$ cat src/rtl/valve_seq_pkg.sv
// Shared types and constants for the valve chain sequencer.
package valve_seq_pkg;

  typedef enum logic [1:0] {
    IDLE   = 2'd0,
    RUN    = 2'd1,
    FINISH = 2'd2
  } state_e;

  localparam logic VALVE_CLOSED = 1'b1;

endpackage

$ cat src/rtl/valve_seq_timer.sv
// Loadable phase down-counter; end_o marks the last clock of a phase.
module valve_seq_timer #(
  parameter int STEP_W = 16
) (
  input  logic              clk,
  input  logic              rst_n,
  input  logic              load_i,
  input  logic              en_i,
  input  logic [STEP_W-1:0] load_val_i,
  output logic [STEP_W-1:0] cnt_o,
  output logic              end_o
);

  logic [STEP_W-1:0] cnt_q, cnt_d;

  always_comb begin
    cnt_d = cnt_q;
    if (load_i)
      cnt_d = load_val_i;
    else if (en_i && cnt_q != '0)
      cnt_d = cnt_q - STEP_W'(1);
  end

  always_ff @(posedge clk or negedge rst_n) begin
    if (!rst_n) cnt_q <= '0;
    else        cnt_q <= cnt_d;
  end

  assign cnt_o = cnt_q;
  assign end_o = en_i && (cnt_q == '0);

endmodule

$ cat src/rtl/valve_chain_sequencer.sv
// Peristaltic valve chain sequencer: one open valve walks the chain per phase.
// Optional macro VALVE_SEQ_OVERLAP_EN opens the next valve on a phase's last clock.
module valve_chain_sequencer
  import valve_seq_pkg::*;
#(
  parameter int NUM_VALVES = 4,
  parameter int STEP_W     = 16,
  parameter int CNT_W      = 8
) (
  input  logic                  clk,
  input  logic                  rst_n,
  input  logic                  start,
  input  logic                  stop,
  input  logic                  dir,
  input  logic [STEP_W-1:0]     step_period,
  input  logic [CNT_W-1:0]      num_cycles,
  output logic [NUM_VALVES-1:0] valve_ctrl,
  output logic                  busy,
  output logic                  done,
  output logic                  step_strobe
);

  localparam int PH_W = $clog2(NUM_VALVES);
  localparam logic [PH_W-1:0] PH_LAST = PH_W'(NUM_VALVES - 1);

  state_e            state_q, state_d;
  logic              dir_q, dir_d;
  logic [STEP_W-1:0] per_q, per_d;    // effective period minus one
  logic [CNT_W-1:0]  ncyc_q, ncyc_d;
  logic [CNT_W-1:0]  cyc_q, cyc_d;    // completed cycles, saturating
  logic [PH_W-1:0]   ph_q, ph_d;

  logic              in_run, accept, last_ph, last_cyc;
  logic [STEP_W-1:0] start_per_m1;
  logic              t_load, t_end;
  logic [STEP_W-1:0] t_load_val, t_cnt;
  logic [PH_W-1:0]   open_idx;

  assign in_run       = (state_q == RUN);
  assign accept       = (state_q == IDLE) && start && !stop;
  assign last_ph      = (ph_q == PH_LAST);
  assign last_cyc     = (ncyc_q != '0) && (cyc_q == ncyc_q - CNT_W'(1));
  assign start_per_m1 = (step_period == '0) ? '0 : step_period - STEP_W'(1);

  assign t_load     = accept || t_end;
  assign t_load_val = accept ? start_per_m1 : per_q;

  valve_seq_timer #(.STEP_W(STEP_W)) u_timer (
    .clk        (clk),
    .rst_n      (rst_n),
    .load_i     (t_load),
    .en_i       (in_run),
    .load_val_i (t_load_val),
    .cnt_o      (t_cnt),
    .end_o      (t_end)
  );

  always_comb begin
    state_d = state_q;
    dir_d   = dir_q;
    per_d   = per_q;
    ncyc_d  = ncyc_q;
    cyc_d   = cyc_q;
    ph_d    = ph_q;
    case (state_q)
      IDLE: if (accept) begin
        state_d = RUN;
        dir_d   = dir;
        per_d   = start_per_m1;
        ncyc_d  = num_cycles;
        cyc_d   = '0;
        ph_d    = '0;
      end
      RUN: begin
        if (stop) begin
          state_d = IDLE;
        end else if (t_end) begin
          if (last_ph) begin
            ph_d = '0;
            if (last_cyc)       state_d = FINISH;
            else if (cyc_q != '1) cyc_d = cyc_q + CNT_W'(1);
          end else begin
            ph_d = ph_q + PH_W'(1);
          end
        end
      end
      FINISH:  state_d = IDLE;
      default: state_d = IDLE;
    endcase
  end

  always_ff @(posedge clk or negedge rst_n) begin
    if (!rst_n) begin
      state_q <= IDLE;
      dir_q   <= 1'b0;
      per_q   <= '0;
      ncyc_q  <= '0;
      cyc_q   <= '0;
      ph_q    <= '0;
    end else begin
      state_q <= state_d;
      dir_q   <= dir_d;
      per_q   <= per_d;
      ncyc_q  <= ncyc_d;
      cyc_q   <= cyc_d;
      ph_q    <= ph_d;
    end
  end

  assign open_idx = dir_q ? (PH_LAST - ph_q) : ph_q;

`ifdef VALVE_SEQ_OVERLAP_EN
  logic [PH_W-1:0] nxt_ph, nxt_idx;
  logic            ovl;
  assign nxt_ph  = last_ph ? '0 : ph_q + PH_W'(1);
  assign nxt_idx = dir_q ? (PH_LAST - nxt_ph) : nxt_ph;
  // No overlap when the run is about to finish or phases are one clock long.
  assign ovl     = in_run && (t_cnt == '0) && (per_q != '0) && !(last_ph && last_cyc);
`endif

  always_comb begin
    valve_ctrl = {NUM_VALVES{VALVE_CLOSED}};
    if (in_run) begin
      valve_ctrl[open_idx] = ~VALVE_CLOSED;
`ifdef VALVE_SEQ_OVERLAP_EN
      if (ovl) valve_ctrl[nxt_idx] = ~VALVE_CLOSED;
`endif
    end
  end

  assign busy        = in_run;
  assign done        = (state_q == FINISH);
  assign step_strobe = in_run && (t_cnt == per_q);

endmodule

$ cat config.mk
export PLATFORM = ihp-sg13g2
export DESIGN_NAME = valve_chain_sequencer
export DESIGN_NICKNAME = d
export VERILOG_FILES = /design/src/rtl/valve_seq_pkg.sv /design/src/rtl/valve_seq_timer.sv /design/src/rtl/valve_chain_sequencer.sv
export SDC_FILE = /design/constraint.sdc
export NUM_CORES = 1
export LEC_CHECK = 0
export ABC_CLOCK_PERIOD_IN_PS = 1350
export BUFFER_PORTS_ARGS = -buffer_cell sg13g2_buf_4
export CAP_MARGIN = 0
export CORE_ASPECT_RATIO = 0.7
export CORE_MARGIN = 20
export CORE_UTILIZATION = 35
export CTS_CLUSTER_DIAMETER = 40
export DETAILED_ROUTE_END_ITERATION = 10
export PLACE_DENSITY_LB_ADDON = 0.25
export SYNTH_ARGS = -nofsm -noshare
export SYNTH_HDL_FRONTEND = slang
export SYNTH_SLANG_ARGS = --single-unit
$ cat constraint.sdc
create_clock -name clk -period 1.35 [get_ports clk]
set_input_delay 0.0675 -clock clk [delete_from_list [all_inputs] [get_ports clk]]
set_output_delay 0.0675 -clock clk [all_outputs]
set_load 0.01 [all_outputs]
$ cat ihp-sg13g2_excerpts/config.mk
# Excerpt of ihp-sg13g2/config.mk
# A value set with ?= is a default, which the design's own settings replace.
export DONT_USE_CELLS += \
sg13g2_lgcp_1 \
sg13g2_sighold \
sg13g2_slgcp_1 \
sg13g2_dfrbp_2
export MIN_ROUTING_LAYER    ?= Metal2
export MAX_ROUTING_LAYER    ?= Metal5
$ cat ihp-sg13g2_excerpts/tech.lef
# Excerpt of ihp-sg13g2/lef/sg13g2_tech.lef
LAYER Metal2
  TYPE ROUTING ;
  DIRECTION VERTICAL ;
  PITCH 0.48 ;
  WIDTH 0.20 ;
END Metal2
LAYER Metal3
  TYPE ROUTING ;
  DIRECTION HORIZONTAL ;
  PITCH 0.42 ;
  WIDTH 0.20 ;
END Metal3
LAYER Metal4
  TYPE ROUTING ;
  DIRECTION VERTICAL ;
  PITCH 0.48 ;
  WIDTH 0.20 ;
END Metal4
LAYER Metal5
  TYPE ROUTING ;
  DIRECTION HORIZONTAL ;
  PITCH 0.42 ;
  WIDTH 0.20 ;
END Metal5
# Excerpt of ihp-sg13g2/lef/sg13g2_stdcell.lef
SITE CoreSite
  CLASS CORE ;
  SIZE 0.48 BY 3.78 ;
END CoreSite
$ cat ihp-sg13g2_excerpts/setRC.tcl
# Excerpt of ihp-sg13g2/setRC.tcl
# kohm/um and pF/um, for estimates until the routed wires are extracted.
set_layer_rc -layer Metal2 -resistance 2.53519E-03 -capacitance 1.69121E-04
set_layer_rc -layer Metal3 -resistance 1.54329E-03 -capacitance 1.82832E-04
set_layer_rc -layer Metal4 -resistance 6.31424E-04 -capacitance 1.66454E-04
set_layer_rc -layer Metal5 -resistance 6.84051E-04 -capacitance 8.57431E-05
set_wire_rc -signal -resistance 2.07259E-03 -capacitance 1.73072E-04
set_wire_rc -clock -resistance 2.48603E-03 -capacitance 1.44812E-04
$ cat ihp-sg13g2_excerpts/cells.lib
/* Parts of the Liberty data used for synthesis and timing (excerpt, values as in the source). It
   holds, for a selection of cell families, the type with the most total area after synthesis of run
   1. It also covers part of the worst setup path after layout of run 1. Delay tables are given for
   some arcs of that path, cut to the rows and columns near its slews and loads. Where several
   tables fit an arc's edges, the slowest sets its delay; tables that set no delay on this path are
   left out. The other tables are samples, cut to their first index points. Everything else is left
   out. */
/* ihp-sg13g2/lib/sg13g2_stdcell_typ_1p20V_25C.lib */
library (sg13g2_stdcell_typ_1p20V_25C) {
  delay_model : table_lookup;
  capacitive_load_unit (1,pf);
  leakage_power_unit : "1pW";
  time_unit : "1ns";
  voltage_unit : "1V";
  input_threshold_pct_fall : 50;
  input_threshold_pct_rise : 50;
  nom_temperature : 25;
  nom_voltage : 1.2;
  output_threshold_pct_fall : 50;
  output_threshold_pct_rise : 50;
  slew_lower_threshold_pct_fall : 20;
  slew_lower_threshold_pct_rise : 20;
  slew_upper_threshold_pct_fall : 80;
  slew_upper_threshold_pct_rise : 80;
  operating_conditions (sg13g2_stdcell_typ_1p20V_25C) {
    process : 1;
    temperature : 25;
    voltage : 1.2;
  }
  power_lut_template (POWER_7x7ds1) {
    variable_1 : input_transition_time;
    variable_2 : total_output_net_capacitance;
  }
  lu_table_template (TIMING_DELAY_7x7ds1) {
    variable_1 : input_net_transition;
    variable_2 : total_output_net_capacitance;
  }
  power_lut_template (passive_POWER_7x1ds1) {
    variable_1 : input_transition_time;
  }
  cell (sg13g2_a22oi_1) {
    area : 10.8486;
    pin (Y) {
      direction : "output";
      function : "!((A1*A2)+(B1*B2))";
      timing () {
        related_pin : "A1";
        timing_sense : negative_unate;
        timing_type : combinational;
        when : "(A2 * B1)";
        cell_rise (TIMING_DELAY_7x7ds1) {
          index_1 ("0.0186, 0.0966");
          index_2 ("0.001, 0.0234");
          values ( \
            "0.0540753, 0.18555", \
            "0.082028, 0.218856" \
          );
        }
      }
    }
    pin (A1) {
      direction : "input";
      capacitance : 0.00310361;
    }
    pin (A2) {
      direction : "input";
      capacitance : 0.00309569;
    }
    pin (B1) {
      direction : "input";
      capacitance : 0.00303787;
    }
    pin (B2) {
      direction : "input";
      capacitance : 0.00301539;
    }
  }
  cell (sg13g2_buf_2) {
    area : 9.072;
    pin (X) {
      direction : "output";
      function : "A";
      timing () {
        related_pin : "A";
        timing_sense : positive_unate;
        timing_type : combinational;
        cell_rise (TIMING_DELAY_7x7ds1) {
          index_1 ("0.0186, 0.0966, 0.174");
          index_2 ("0.001, 0.0468");
          values ( \
            "0.0560683, 0.126202", \
            "0.0935084, 0.164723", \
            "0.117733, 0.190429" \
          );
        }
      }
    }
    pin (A) {
      direction : "input";
      capacitance : 0.00261926;
    }
  }
  cell (sg13g2_dfrbpq_1) {
    area : 48.9888;
    cell_leakage_power : 510.516;
    pin (Q) {
      direction : "output";
      function : "IQ";
    }
    pin (CLK) {
      direction : "input";
      capacitance : 0.00276968;
      internal_power () {
        rise_power (passive_POWER_7x1ds1) {
          index_1 ("0.0186, 0.0966");
          values ( \
            "0.0110468, 0.0106605" \
          );
        }
      }
    }
    pin (D) {
      direction : "input";
      capacitance : 0.00141962;
    }
    pin (RESET_B) {
      direction : "input";
      capacitance : 0.00508666;
    }
    ff (IQ,IQN) {
      clear : "RESET_B'";
      clocked_on : "CLK";
      next_state : "D";
    }
  }
  cell (sg13g2_mux2_1) {
    area : 18.144;
    pin (X) {
      direction : "output";
      function : "(!S*A0)+(S*A1)";
      timing () {
        related_pin : "S";
        timing_sense : negative_unate;
        timing_type : combinational;
        when : "(A0 * !A1)";
        cell_fall (TIMING_DELAY_7x7ds1) {
          index_1 ("0.0966, 0.174, 0.3294");
          index_2 ("0.001, 0.0234");
          values ( \
            "0.171992, 0.237997", \
            "0.193266, 0.259153", \
            "0.223782, 0.289763" \
          );
        }
      }
    }
    pin (A0) {
      direction : "input";
      capacitance : 0.00278055;
    }
    pin (A1) {
      direction : "input";
      capacitance : 0.00288461;
    }
    pin (S) {
      direction : "input";
      capacitance : 0.00505031;
    }
  }
  cell (sg13g2_nand4_1) {
    area : 10.8864;
    pin (Y) {
      direction : "output";
      function : "!(A*B*C*D)";
      timing () {
        related_pin : "A";
        timing_sense : negative_unate;
        timing_type : combinational;
        cell_fall (TIMING_DELAY_7x7ds1) {
          index_1 ("0.0186, 0.0966");
          index_2 ("0.001, 0.0234");
          values ( \
            "0.0571422, 0.23621", \
            "0.0832838, 0.269501" \
          );
        }
      }
    }
    pin (A) {
      direction : "input";
      capacitance : 0.00287103;
    }
    pin (B) {
      direction : "input";
      capacitance : 0.00301034;
    }
    pin (C) {
      direction : "input";
      capacitance : 0.00302907;
    }
    pin (D) {
      direction : "input";
      capacitance : 0.00299934;
    }
  }
  cell (sg13g2_nor3_2) {
    area : 16.3296;
    pin (Y) {
      direction : "output";
      function : "!(A+B+C)";
      timing () {
        related_pin : "A";
        timing_sense : negative_unate;
        timing_type : combinational;
        cell_fall (TIMING_DELAY_7x7ds1) {
          index_1 ("0.0186, 0.0966, 0.174, 0.3294");
          index_2 ("0.001, 0.0468, 0.078");
          values ( \
            "0.0262725, 0.0810748, 0.116136", \
            "0.0566135, 0.128272, 0.165481", \
            "0.0743555, 0.164919, 0.207855", \
            "0.0987933, 0.220839, 0.274707" \
          );
        }
      }
    }
    pin (A) {
      direction : "input";
      capacitance : 0.00575969;
    }
    pin (B) {
      direction : "input";
      capacitance : 0.0057518;
    }
    pin (C) {
      direction : "input";
      capacitance : 0.00557185;
    }
  }
  cell (sg13g2_o21ai_1) {
    area : 9.072;
    cell_leakage_power : 126.64;
    pin (Y) {
      direction : "output";
      function : "!((A1+A2)*B1)";
      internal_power () {
        related_pin : "B1";
        rise_power (POWER_7x7ds1) {
          index_1 ("0.0186, 0.0966");
          index_2 ("0.001, 0.0234");
          values ( \
            "0.00172614, 0.00224959", \
            "0.00156982, 0.00200902" \
          );
        }
      }
    }
    pin (A1) {
      direction : "input";
      capacitance : 0.00337155;
    }
    pin (A2) {
      direction : "input";
      capacitance : 0.0033406;
    }
    pin (B1) {
      direction : "input";
      capacitance : 0.00320963;
    }
  }
  cell (sg13g2_xor2_1) {
    area : 14.5152;
    cell_leakage_power : 184.817;
    pin (X) {
      direction : "output";
      function : "(A^B)";
    }
    pin (A) {
      direction : "input";
      capacitance : 0.00574527;
    }
    pin (B) {
      direction : "input";
      capacitance : 0.00513561;
    }
  }
}
; Cells and area after synthesis of run 1, for the excerpt's cell types
[synth_cells_by_type]
columns = cell_type, count, area_um2
row1 = dfrbpq_1, 53, 2596.4
row2 = o21ai_1, 41, 372.0
row3 = xor2_1, 22, 319.3
row4 = mux2_1, 17, 308.4
row5 = a22oi_1, 13, 141.0
row6 = nand4_1, 4, 43.5
row7 = buf_2, 4, 36.3
row8 = nor3_2, 1, 16.3
row9 = types not in the excerpt (23), 218, 2014.0
row10 = total, 373, 5847.3

; Slew, load and delay along the final worst setup path of run 1
; With extracted wires. A load is pins plus wire; the timer also models wire resistance, so a delay can differ from the table's value at that load.
[layout_launch]
path_kind = register to register
launch_clock_arrival_ns = 0.1789
[layout_path_arcs]
columns = cell_type, pins, edge_in_out, input_wire_delay_ns, in_slew_ns, output_load_pF, cell_delay_ns, t_out_ns
row1 = dfrbpq_2, CLK to Q, rise to rise, 0.0000, 0.0326, 0.0204, 0.2045, 0.3834
row2 = buf_2, A to X, rise to rise, 0.0002, 0.0536, 0.0133, 0.0917, 0.4753
row3 = xor2_1, A to X, rise to rise, 0.0002, 0.0386, 0.0091, 0.1297, 0.6052
row4 = mux2_1, S to X, rise to fall, 0.0001, 0.1002, 0.0057, 0.1869, 0.7921
row5 = a22oi_1, A1 to Y, fall to rise, 0.0001, 0.0419, 0.0095, 0.1126, 0.9048
row6 = nor3_2, A to Y, rise to fall, 0.0001, 0.1160, 0.0093, 0.0748, 0.9798
row7 = a221oi_1, A2 to Y, fall to rise, 0.0001, 0.0493, 0.0031, 0.1494, 1.1293
row8 = buf_2, A to X, rise to rise, 0.0000, 0.1098, 0.0349, 0.1502, 1.2795
row9 = nand4_1, A to Y, rise to fall, 0.0005, 0.0814, 0.0056, 0.1162, 1.3962
row10 = mux2_1, S to X, fall to rise, 0.0000, 0.1081, 0.0020, 0.1551, 1.5513
[layout_capture]
arrival_time_ns = 1.5514
required_time_ns = 1.4150
slack_ns = -0.1364

==> results.ini, run 1 <==
[run]
drv_cap = 0

[clock_network]
root_buffer = buf_8
clockBufferDepth = 2
cts_max_level = 3
cts.sinks = 53
cts_hold_buf = 0
numCtsBuffers = 9
clock_latency_ps = 180
cts.clk_slew.worst_paths_ps = 30
cts_tree = done

[floorplanning]
rows = 27
die_y_um = 148
dieArea_um2 = 28800
dieWidth_um = 194
start_util = 0.372
nWellTaps = 0
core_um2 = 15700
num_io_pins = 36

[grt]
grt_remaining_overflow = 0
globalRouteTotalUtil = 0.0591
grt_pass1_vias = 3218
antenna_found_initial = 0
grt_first_pass_wirelength_mm = 19.6
grt_max_degree = 9

[critical_path]
end_kind = register
slowest_stage = dfrbpq_2
crit_cells = 9
cp.required_ps = 1410
crit_chain = buf_2 -> xor2_1 -> mux2_1 -> a22oi_1 -> nor3_2 -> a221oi_1 -> buf_2 -> nand4_1 -> mux2_1
cp_max_fo = 8
critPathLaunchType = register
path_buf_inv = 2
rrSetupSlack_ps = -140
max_stage_delay_ps = 200
crit_family = multiplexers
worstRegToRegCells = 9
critical_path_class = reg2reg
critPathArrivalTime_ps = 1550

[power]
p_leak_nw = 565
ir_drop_v = 0.00518
seqPwrFrac = 0.572
switchingPower_mw = 1.18
powerDensity_nw_per_um2 = 670
intPower_mw = 3.64
combPwrFrac = 0.243
p_clk_frac = 0.186
finalPower_mw = 4.82
p_sw_frac = 0.246

[layout]
fin_util = 0.458
drive_gt1_frac = 0.162
fill_cells = 984
area_delta_synth_final_pct = 23.1
diodes = 0
mostFrequentLayoutCells = buf_1, dfrbpq_1, o21ai_1
fin_nets = 516
stdcell_count = 488
final_common_cell = buf_1

[sta]
period_minus_slack_ps = 1490
drv_fanout = 0
fin_ws_ps = -136
rsz0062_at_grt = true
setup_violations = 8
hold_viol = 0
slew_headroom = 0.893
worstMarginPinSlew_ps = 269
drv_slew = 0
finClkSkew_ps = 3.80
period_share = 1.10
fmax_ghz = 0.673

[worst_hold_path]
min_path_cells = 3
worstHoldPathType = in2reg

[synth]
syn_avg_cell_area_um2 = 15.7
syn-num-nets = 402
synth_area_um2 = 5850
yosysSeqAreaShare = 0.444
ys_warn_count = 1
ys_types = 31
ys_ff_latch = 53
postSynthCellCount = 373

[route]
initialDrtViolationCount = 125
dr.pass1.iters = 4
wl_per_cell_um = 25.3
vias = 2994
drt_wl_total_mm = 12.3
drc = 0
detail-route-antenna-nets = 0
viasPerCell = 6.14

[run_status]
status = complete, but fails checks
violations = negative setup slack

[placed_design]
dp_cells = 474
numPortBuffers = 35
dp_hpwl_mm = 9.97
gp_congestion = 0.497

tightest hold or removal path: cells and delay by family:
kind	cells	cell delay (ps)
AND/OR/NAND/NOR	1	30
buffers and inverters	1	60
AO/OA/AOI/OAI	1	30
cell usage after synthesis:
library cell | number | area (um2)
nor2b_1 | 16 | 145
nand3_1 | 11 | 99.8
mux2_1 | 17 | 308
or2_1 | 3 | 27.2
and3_1 | 3 | 38.1
nor3_1 | 25 | 227
and4_1 | 1 | 14.5
dfrbpq_1 | 53 | 2600
nor3_2 | 1 | 16.3
nand2b_1 | 12 | 109
or3_1 | 3 | 38.1
nor2_2 | 1 | 10.9
a22oi_1 | 13 | 141
o21ai_1 | 41 | 372
nor2_1 | 24 | 174
a21oi_1 | 7 | 63.5
a221oi_1 | 5 | 72.6
nor4_2 | 2 | 43.5
nor4_1 | 8 | 87.1
nand2_1 | 29 | 210
nand4_1 | 4 | 43.5
xor2_1 | 22 | 319
buf_1 | 12 | 87.1
inv_1 | 19 | 103
xnor2_1 | 8 | 116
or4_1 | 4 | 58.1
nand3b_1 | 1 | 12.7
and2_1 | 9 | 81.6
a21o_1 | 13 | 165
buf_2 | 4 | 36.3
buf_4 | 2 | 29.0
cell type report:
cell class | instances | area [um2] | area share
Sequential cell | 53 | 2600 | 0.362
Inverter | 19 | 103 | 0.0144
Clock inverter | 3 | 16.3 | 0.00227
Multi-Input combinational cell | 283 | 3050 | 0.424
Timing Repair Buffer | 121 | 1210 | 0.168
Clock buffer | 9 | 212 | 0.0295
what timing repair did:
action | in CTS | in global routing
pin swaps | 15 | 18
gates cloned | 0 | 0
setup buffers | 1 | 1
resized for setup | 3 | 17
setup endpoints to repair | 10 | 26
final timing paths:
| check | start | endpoint |
|---|---|---|
| setup / recovery | ncyc_q[2] | cyc_q[3] |
| min in group asynchronous | rst_n | ph_q[1] |
| max in group asynchronous | rst_n | per_q[14] |
| setup reg to reg | ncyc_q[2] | cyc_q[3] |
| hold reg to reg | ph_q[0] | state_q[1] |
| hold / removal | dir | dir_q |
logic make-up (layout without fill, tap and decap cells):
group                  Yosys count  after routing  synth area share
AND/OR/NAND/NOR                157            157             0.246
flip-flops                      53             53             0.444
buffers and inverters           37            152            0.0438
multiplexers                    17             17            0.0528
AO/OA/AOI/OAI                   79             79             0.139
XOR/XNOR                        30             30            0.0745
metal layers:
layer / vias up / track usage / routed length (um)
Metal1: 1578 / - / -
Metal2: 1371 / 0.120 / 5530
Metal3: 45 / 0.116 / 6590
Metal4: 0 / 0 / 228
Metal5: - / 0 / 0
sequential cells by signal (all words and copies together) (netlist names):
signal / flops
per_q: 16
state_q: 2
u_timer.cnt_o: 16
dir_q: 1
cyc_q: 8
ncyc_q: 8
ph_q: 2
power by group through the flow:
| stage | Sequential, mW | Combinational (mW) | Clock (mW) |
|---|---|---|---|
| floorplan | 2.78 | 0.647 | 0 |
| CTS | 2.74 | 1.13 | 0.921 |
| detailed placement | 2.76 | 1.11 | 0 |
| finish | 2.76 | 1.17 | 0.894 |
| global route | 2.78 | 1.28 | 0.963 |
| global placement | 2.75 | 1.10 | 0 |
per-stage QoR:
step                      hold slack, ps  TNS [ps]  worst slack [ps]  area, um2
after floorplan                      163         0             0.257       5850
after global placement               230      -452             -94.9       6880
after detailed placement             230      -926              -154       6880
after CTS                           31.5      -850              -130       7130
after global routing                37.0     -1710              -215       7200
final                               43.2      -891              -136       7200
Note: power is estimated with default switching activity, not from simulation.
==> inputs of run 2 (changes only) <==
REMOVE_ABC_BUFFERS = 1   (was not set)
==> run 2 against run 1 <==
The flow still finishes with violations (negative setup slack); sequential power about the same; via count down 0.57%; largest power group unchanged; critical path type unchanged; largest cell class unchanged; power up 1.5%.
==> results.ini, run 2 (synthesis gave the netlist of run 1 again) <==
[run_status]
status = complete, but fails checks
violations = negative setup slack

[worst_hold_path]
holdPathEnd = dir_q
min_from = dir
min_path_cells = 3  ; unchanged
worstHoldPathType = in2reg

[power]
p_leak_nw = 572  ; +1.3%
seqPwrFrac = 0.567  ; -0.005
switchingPower_mw = 1.20  ; +1.4%
intPower_mw = 3.69  ; +1.6%
powerDensity_nw_per_um2 = 677  ; +1.1%
ir_drop_v = 0.0146  ; +180%
p_clk_frac = 0.183  ; -0.003
finalPower_mw = 4.89  ; +1.5%
p_sw_frac = 0.245  ; -0.000288
combPwrFrac = 0.250  ; +0.007

[critical_path]
rr_endpoint = cyc_q[3]
cp_max_fo = 8  ; unchanged
rrSetupSlack_ps = -160  ; -30 ps
cp.required_ps = 1410  ; about the same
critPathLaunchType = register
critical_path_class = reg2reg
worstRegToRegCells = 8  ; -1
cp_common_cell = a221oi_1
critPathArrivalTime_ps = 1570  ; +20 ps
end_kind = register
crit_chain = nor4_2 -> xnor2_1 -> a221oi_1 -> nor3_1 -> a221oi_1 -> buf_4 -> nand4_1 -> mux2_1
max_stage_delay_ps = 220  ; +20 ps
r2r-start = ncyc_q[1]
slowest_stage = nor4_2

[route]
viasPerCell = 6.15  ; +0.25%
dr_wl_metal4_um = 176  ; -23%
top_layer = Metal4
dr.pass1.iters = 4  ; unchanged
wl_metal2_mm = 5.95  ; +7.7%
dr_wl_metal3_mm = 6.31  ; -4.2%
drt_wl_total_mm = 12.4  ; +0.78%
drc = 0  ; unchanged
vias = 2977  ; -0.57%
wl_per_cell_um = 25.7  ; +1.6%
initialDrtViolationCount = 142  ; +14%
detail-route-antenna-nets = 0  ; unchanged

[layout]
area_delta_synth_final_pct = 23.6
fin_util = 0.460  ; +0.00208
fin_nets = 512  ; -0.78%
mostFrequentLayoutCells = buf_1, dfrbpq_1, o21ai_1
final_common_cell = buf_1
diodes = 0  ; unchanged
stdcell_count = 484  ; -0.82%
drive_gt1_frac = 0.176  ; +0.0137

[sta]
rsz0062_at_grt = true
finClkSkew_ps = 3.88  ; +0.0770 ps
fmax_ghz = 0.661  ; -1.7%
worstMarginPinSlew_ps = 318  ; +49.0 ps
drv_fanout = 0  ; unchanged
hold_viol = 0  ; unchanged
fin_ws_ps = -162  ; -26.0 ps
period_minus_slack_ps = 1510  ; +26.0 ps
drv_slew = 0  ; unchanged
setup_violations = 8  ; unchanged
slew_headroom = 0.873  ; -0.0195
holdWs_ps = 47.7  ; +4.54 ps
period_share = 1.12  ; +0.0193

[clock_network]
root_buffer = buf_8
clock_latency_ps = 180  ; about the same
cts.sinks = 53  ; unchanged
cts_hold_buf = 0  ; unchanged
cts.clk_slew.worst_paths_ps = 30  ; about the same
cts_max_level = 3  ; unchanged
numCtsBuffers = 9  ; unchanged
cts_tree = done
clockBufferDepth = 2  ; unchanged

[placed_design]
dp_slack_ps = -162  ; -8.81 ps
gp_congestion = 0.506  ; +1.8%
numPortBuffers = 35  ; unchanged
dp_cells = 468  ; -1.3%
dp_hpwl_mm = 10.0  ; +0.64%

[grt]
grt_pass1_vias = 3226  ; +0.25%
grt_max_degree = 9  ; unchanged
grt_remaining_overflow = 0  ; unchanged
grt_first_pass_wirelength_mm = 19.6  ; +0.26%
globalRouteTotalUtil = 0.0587  ; -0.000373
antenna_found_initial = 0  ; unchanged

[floorplanning]
nWellTaps = 0  ; unchanged
num_io_pins = 36  ; unchanged
rows = 27  ; unchanged
start_util = 0.372  ; unchanged
die_y_um = 148  ; unchanged
core_um2 = 15700  ; unchanged
dieArea_um2 = 28800  ; unchanged
dieWidth_um = 194  ; unchanged

[run]
drv_cap = 0  ; unchanged

-- run 2: worst max-delay path: cells and delay by family, from the launching register on --
kind,cells,cell delay [ps]
AO/OA/AOI/OAI,2,320
XOR/XNOR,1,100
buffers and inverters,1,160
flip-flops,1,190
multiplexers,1,160
AND/OR/NAND/NOR,3,450
-- run 2: layout make-up --
cell class	count	area, um2
inverter	19	103
fill	940	8500
clock inverter	3	16.3
multi-input combinational	283	3070
timing repair buffer	117	1220
sequential	53	2610
clock buffer	9	212
-- run 2: how the worst max path moves through the flow --
stage / startpoint / cells after the start / slack [ps] / end
finish: ncyc_q[1] / 8 / -160 / cyc_q[3]
global route: ncyc_q[1] / 8 / -260 / cyc_q[3]
CTS: ncyc_q[1] / 9 / -150 / cyc_q[0]
detailed placement: ncyc_q[2] / 9 / -160 / cyc_q[0]
global placement: ncyc_q[2] / 8 / -80 / cyc_q[5]
floorplan: state_q[1] / 5 / -710 / u_timer.cnt_o[5]
-- run 2: per-layer routing --
metal,up-vias,GRT usage
Metal5,-,0
Metal4,0,0
Metal3,47,0.109
Metal2,1360,0.128
Metal1,1570,-
-- run 2: per-stage QoR --
stage,cell area (um2),TNS (ps)
global placement,6840,-318
floorplan,5700,-12920
global route,7230,-1870
finish,7230,-917
CTS,7080,-896
detailed placement,6840,-958
-- run 2: timing repair --
item	4_1_cts	5_1_grt
pin swaps	3	17
resized for setup	2	25
setup endpoints to repair	12	26
setup buffers	0	4
hold endpoints to repair	0	0
-- run 2: power by group through the flow --
stage	Sequential [mW]	Combinational [mW]	Clock (mW)
floorplan	2.78	0.613	0
global placement	2.76	1.08	0
detailed placement	2.77	1.10	0
CTS	2.75	1.11	0.914
global route	2.81	1.34	0.971
finish	2.77	1.22	0.897
==> inputs of run 3 (changes only) <==
ABC_CLOCK_PERIOD_IN_PS = 1450   (was 1350)
SETUP_SLACK_MARGIN = 0.2   (was not set)
clock period = 1.45 ns   (was 1.35 ns; I/O delays follow)
==> run 3 against run 2 <==
The flow still finishes with violations (negative setup slack); clock power down 6.8%; via count down 0.40%; count of clock-buffer cells in the layout unchanged; setup slack better by 85 ps; sequential cell count unchanged; register-to-register slack better by 90 ps; global-route usage down 0.10 points; core utilization up 0.081 points; combinational power down 9.8%.
==> results.ini, run 3 (synthesis gave the netlist of run 1 again) <==
[grt]
grt_pass1_vias = 3136  ; -2.8%
antenna_found_initial = 0  ; unchanged
globalRouteTotalUtil = 0.0577  ; -0.00102
grt_max_degree = 9  ; unchanged
grt_remaining_overflow = 0  ; unchanged
grt_first_pass_wirelength_mm = 19.3  ; -1.5%

[run]
drv_cap = 0  ; unchanged

[power]
ir_drop_v = 0.00718  ; -51%
powerDensity_nw_per_um2 = 629  ; -7.0%
p_leak_nw = 571  ; -0.30%
finalPower_mw = 4.56  ; -6.9%

[critical_path]
critical_path_class = reg2reg
end_kind = register
critPathArrivalTime_ps = 1590  ; +20 ps
critPathLaunchType = register
cp_max_fo = 8  ; unchanged
cp.required_ps = 1510  ; +100 ps

[sta]
setup_tns_ps = -350  ; +567 ps
setup_violations = 7  ; -1
fmax_ghz = 0.655  ; -0.98%
worstMarginPinSlew_ps = 237  ; -80.7 ps
slew_headroom = 0.905  ; +0.0322
drv_slew = 0  ; unchanged
hold_viol = 0  ; unchanged
rsz0062_at_grt = true
drv_fanout = 0  ; unchanged
period_minus_slack_ps = 1530  ; +15.0 ps
fin_ws_ps = -77.4  ; +85.0 ps
holdWs_ps = 48.9  ; +1.12 ps
finClkSkew_ps = 4.00  ; +0.123 ps
period_share = 1.05  ; -0.0669

[floorplanning]
dieWidth_um = 194  ; unchanged
start_util = 0.372  ; unchanged
nWellTaps = 0  ; unchanged
die_y_um = 148  ; unchanged
rows = 27  ; unchanged
dieArea_um2 = 28800  ; unchanged
core_um2 = 15700  ; unchanged
num_io_pins = 36  ; unchanged

[layout]
fin_util = 0.461  ; +0.000808
mostFrequentLayoutCells = buf_1, dfrbpq_1, o21ai_1
stdcell_count = 475  ; -1.9%
multi_input_area_um2 = 3170  ; +3.3%
regArea_um2 = 2620  ; +0.35%
fill_cells = 931  ; -0.96%
drive_gt1_frac = 0.236  ; +0.0602
final_common_cell = buf_1
fin_nets = 503  ; -1.8%
diodes = 0  ; unchanged
design_area_um2 = 7240  ; +0.18%
area_delta_synth_final_pct = 23.9

[clock_network]
cts_hold_buf = 0  ; unchanged
cts.sinks = 53  ; unchanged
cts.clk_slew.worst_paths_ps = 30  ; about the same
clockBufferDepth = 2  ; unchanged
cts_max_level = 3  ; unchanged
cts_tree = done
root_buffer = buf_8
clock_latency_ps = 180  ; about the same
numCtsBuffers = 9  ; unchanged

[route]
detail-route-antenna-nets = 0  ; unchanged
vias = 2965  ; -0.40%
drt_wl_total_mm = 12.7  ; +1.7%
drc = 0  ; unchanged
dr.pass1.iters = 4  ; unchanged
viasPerCell = 6.24  ; +1.5%
initialDrtViolationCount = 166  ; +17%
wl_per_cell_um = 26.6  ; +3.6%

[placed_design]
gp_congestion = 0.502  ; -0.73%
placed_cell_area_um2 = 6600  ; -3.6%
numPortBuffers = 35  ; unchanged
dp_hpwl_mm = 9.65  ; -3.9%
dp_cells = 442  ; -5.6%
dp_slack_ps = -55.7  ; +107 ps

[run_status]
violations = negative setup slack
status = complete, but fails checks

[worst_hold_path]
worstHoldPathType = in2reg

[run 3: changes by cell type in the layout (fill, tap and decap cells not counted), sizes merged]
cell  before  now
buf      126  117
[run 3: cell type report]
| cell class | count | area share |
|---|---|---|
| multi-input cells | 283 | 0.437 |
| flip-flops and latches | 53 | 0.361 |
| repair buffers | 108 | 0.156 |
| clock buffers | 9 | 0.0293 |
| inverters | 19 | 0.0143 |
| clock inverters | 3 | 0.00225 |
[run 3: report_power, final]
group          internal [mW]  total [mW]  switching [mW]
clock network          0.464       0.836           0.372
registers               2.43        2.62           0.191
logic                  0.526        1.10           0.574
[run 3: final timing paths]
kind / startpoint / end / slack, ps / depth (start not counted)
setup / recovery: ncyc_q[2] / cyc_q[6] / -80 / 9
hold / removal: num_cycles[0] / ncyc_q[0] / 50 / 3
setup reg to reg: ncyc_q[2] / cyc_q[6] / -80 / 9
hold reg to reg: ph_q[0] / state_q[1] / 310 / 2
max in group asynchronous: rst_n / u_timer.cnt_o[0] / 850 / 3
min in group asynchronous: rst_n / ncyc_q[5] / 90 / 1
[run 3: critical path, stage by stage (launching register included)]
cell and delay, ps:
dfrbpq_2 210, or4_1 270, and4_1 110, a221oi_1 110
nor3_2 70, a221oi_1 170, buf_2 160, buf_1 90
nand3_1 90, mux2_1 150
[run 3: per-layer routing]
metal | wire, um | global-route usage | vias to the layer above
Metal1 | - | - | 1554
Metal2 | 6000 | 0.126 | 1350
Metal3 | 6340 | 0.107 | 61
Metal4 | 323 | 0 | 0
Metal5 | 0 | 0 | -
[run 3: timing repair]
action | in CTS | in global routing
setup buffers | 12 | 9
gates resized for setup | 18 | 43
setup endpoints to repair | 26 | 31
pin swaps | 20 | 34
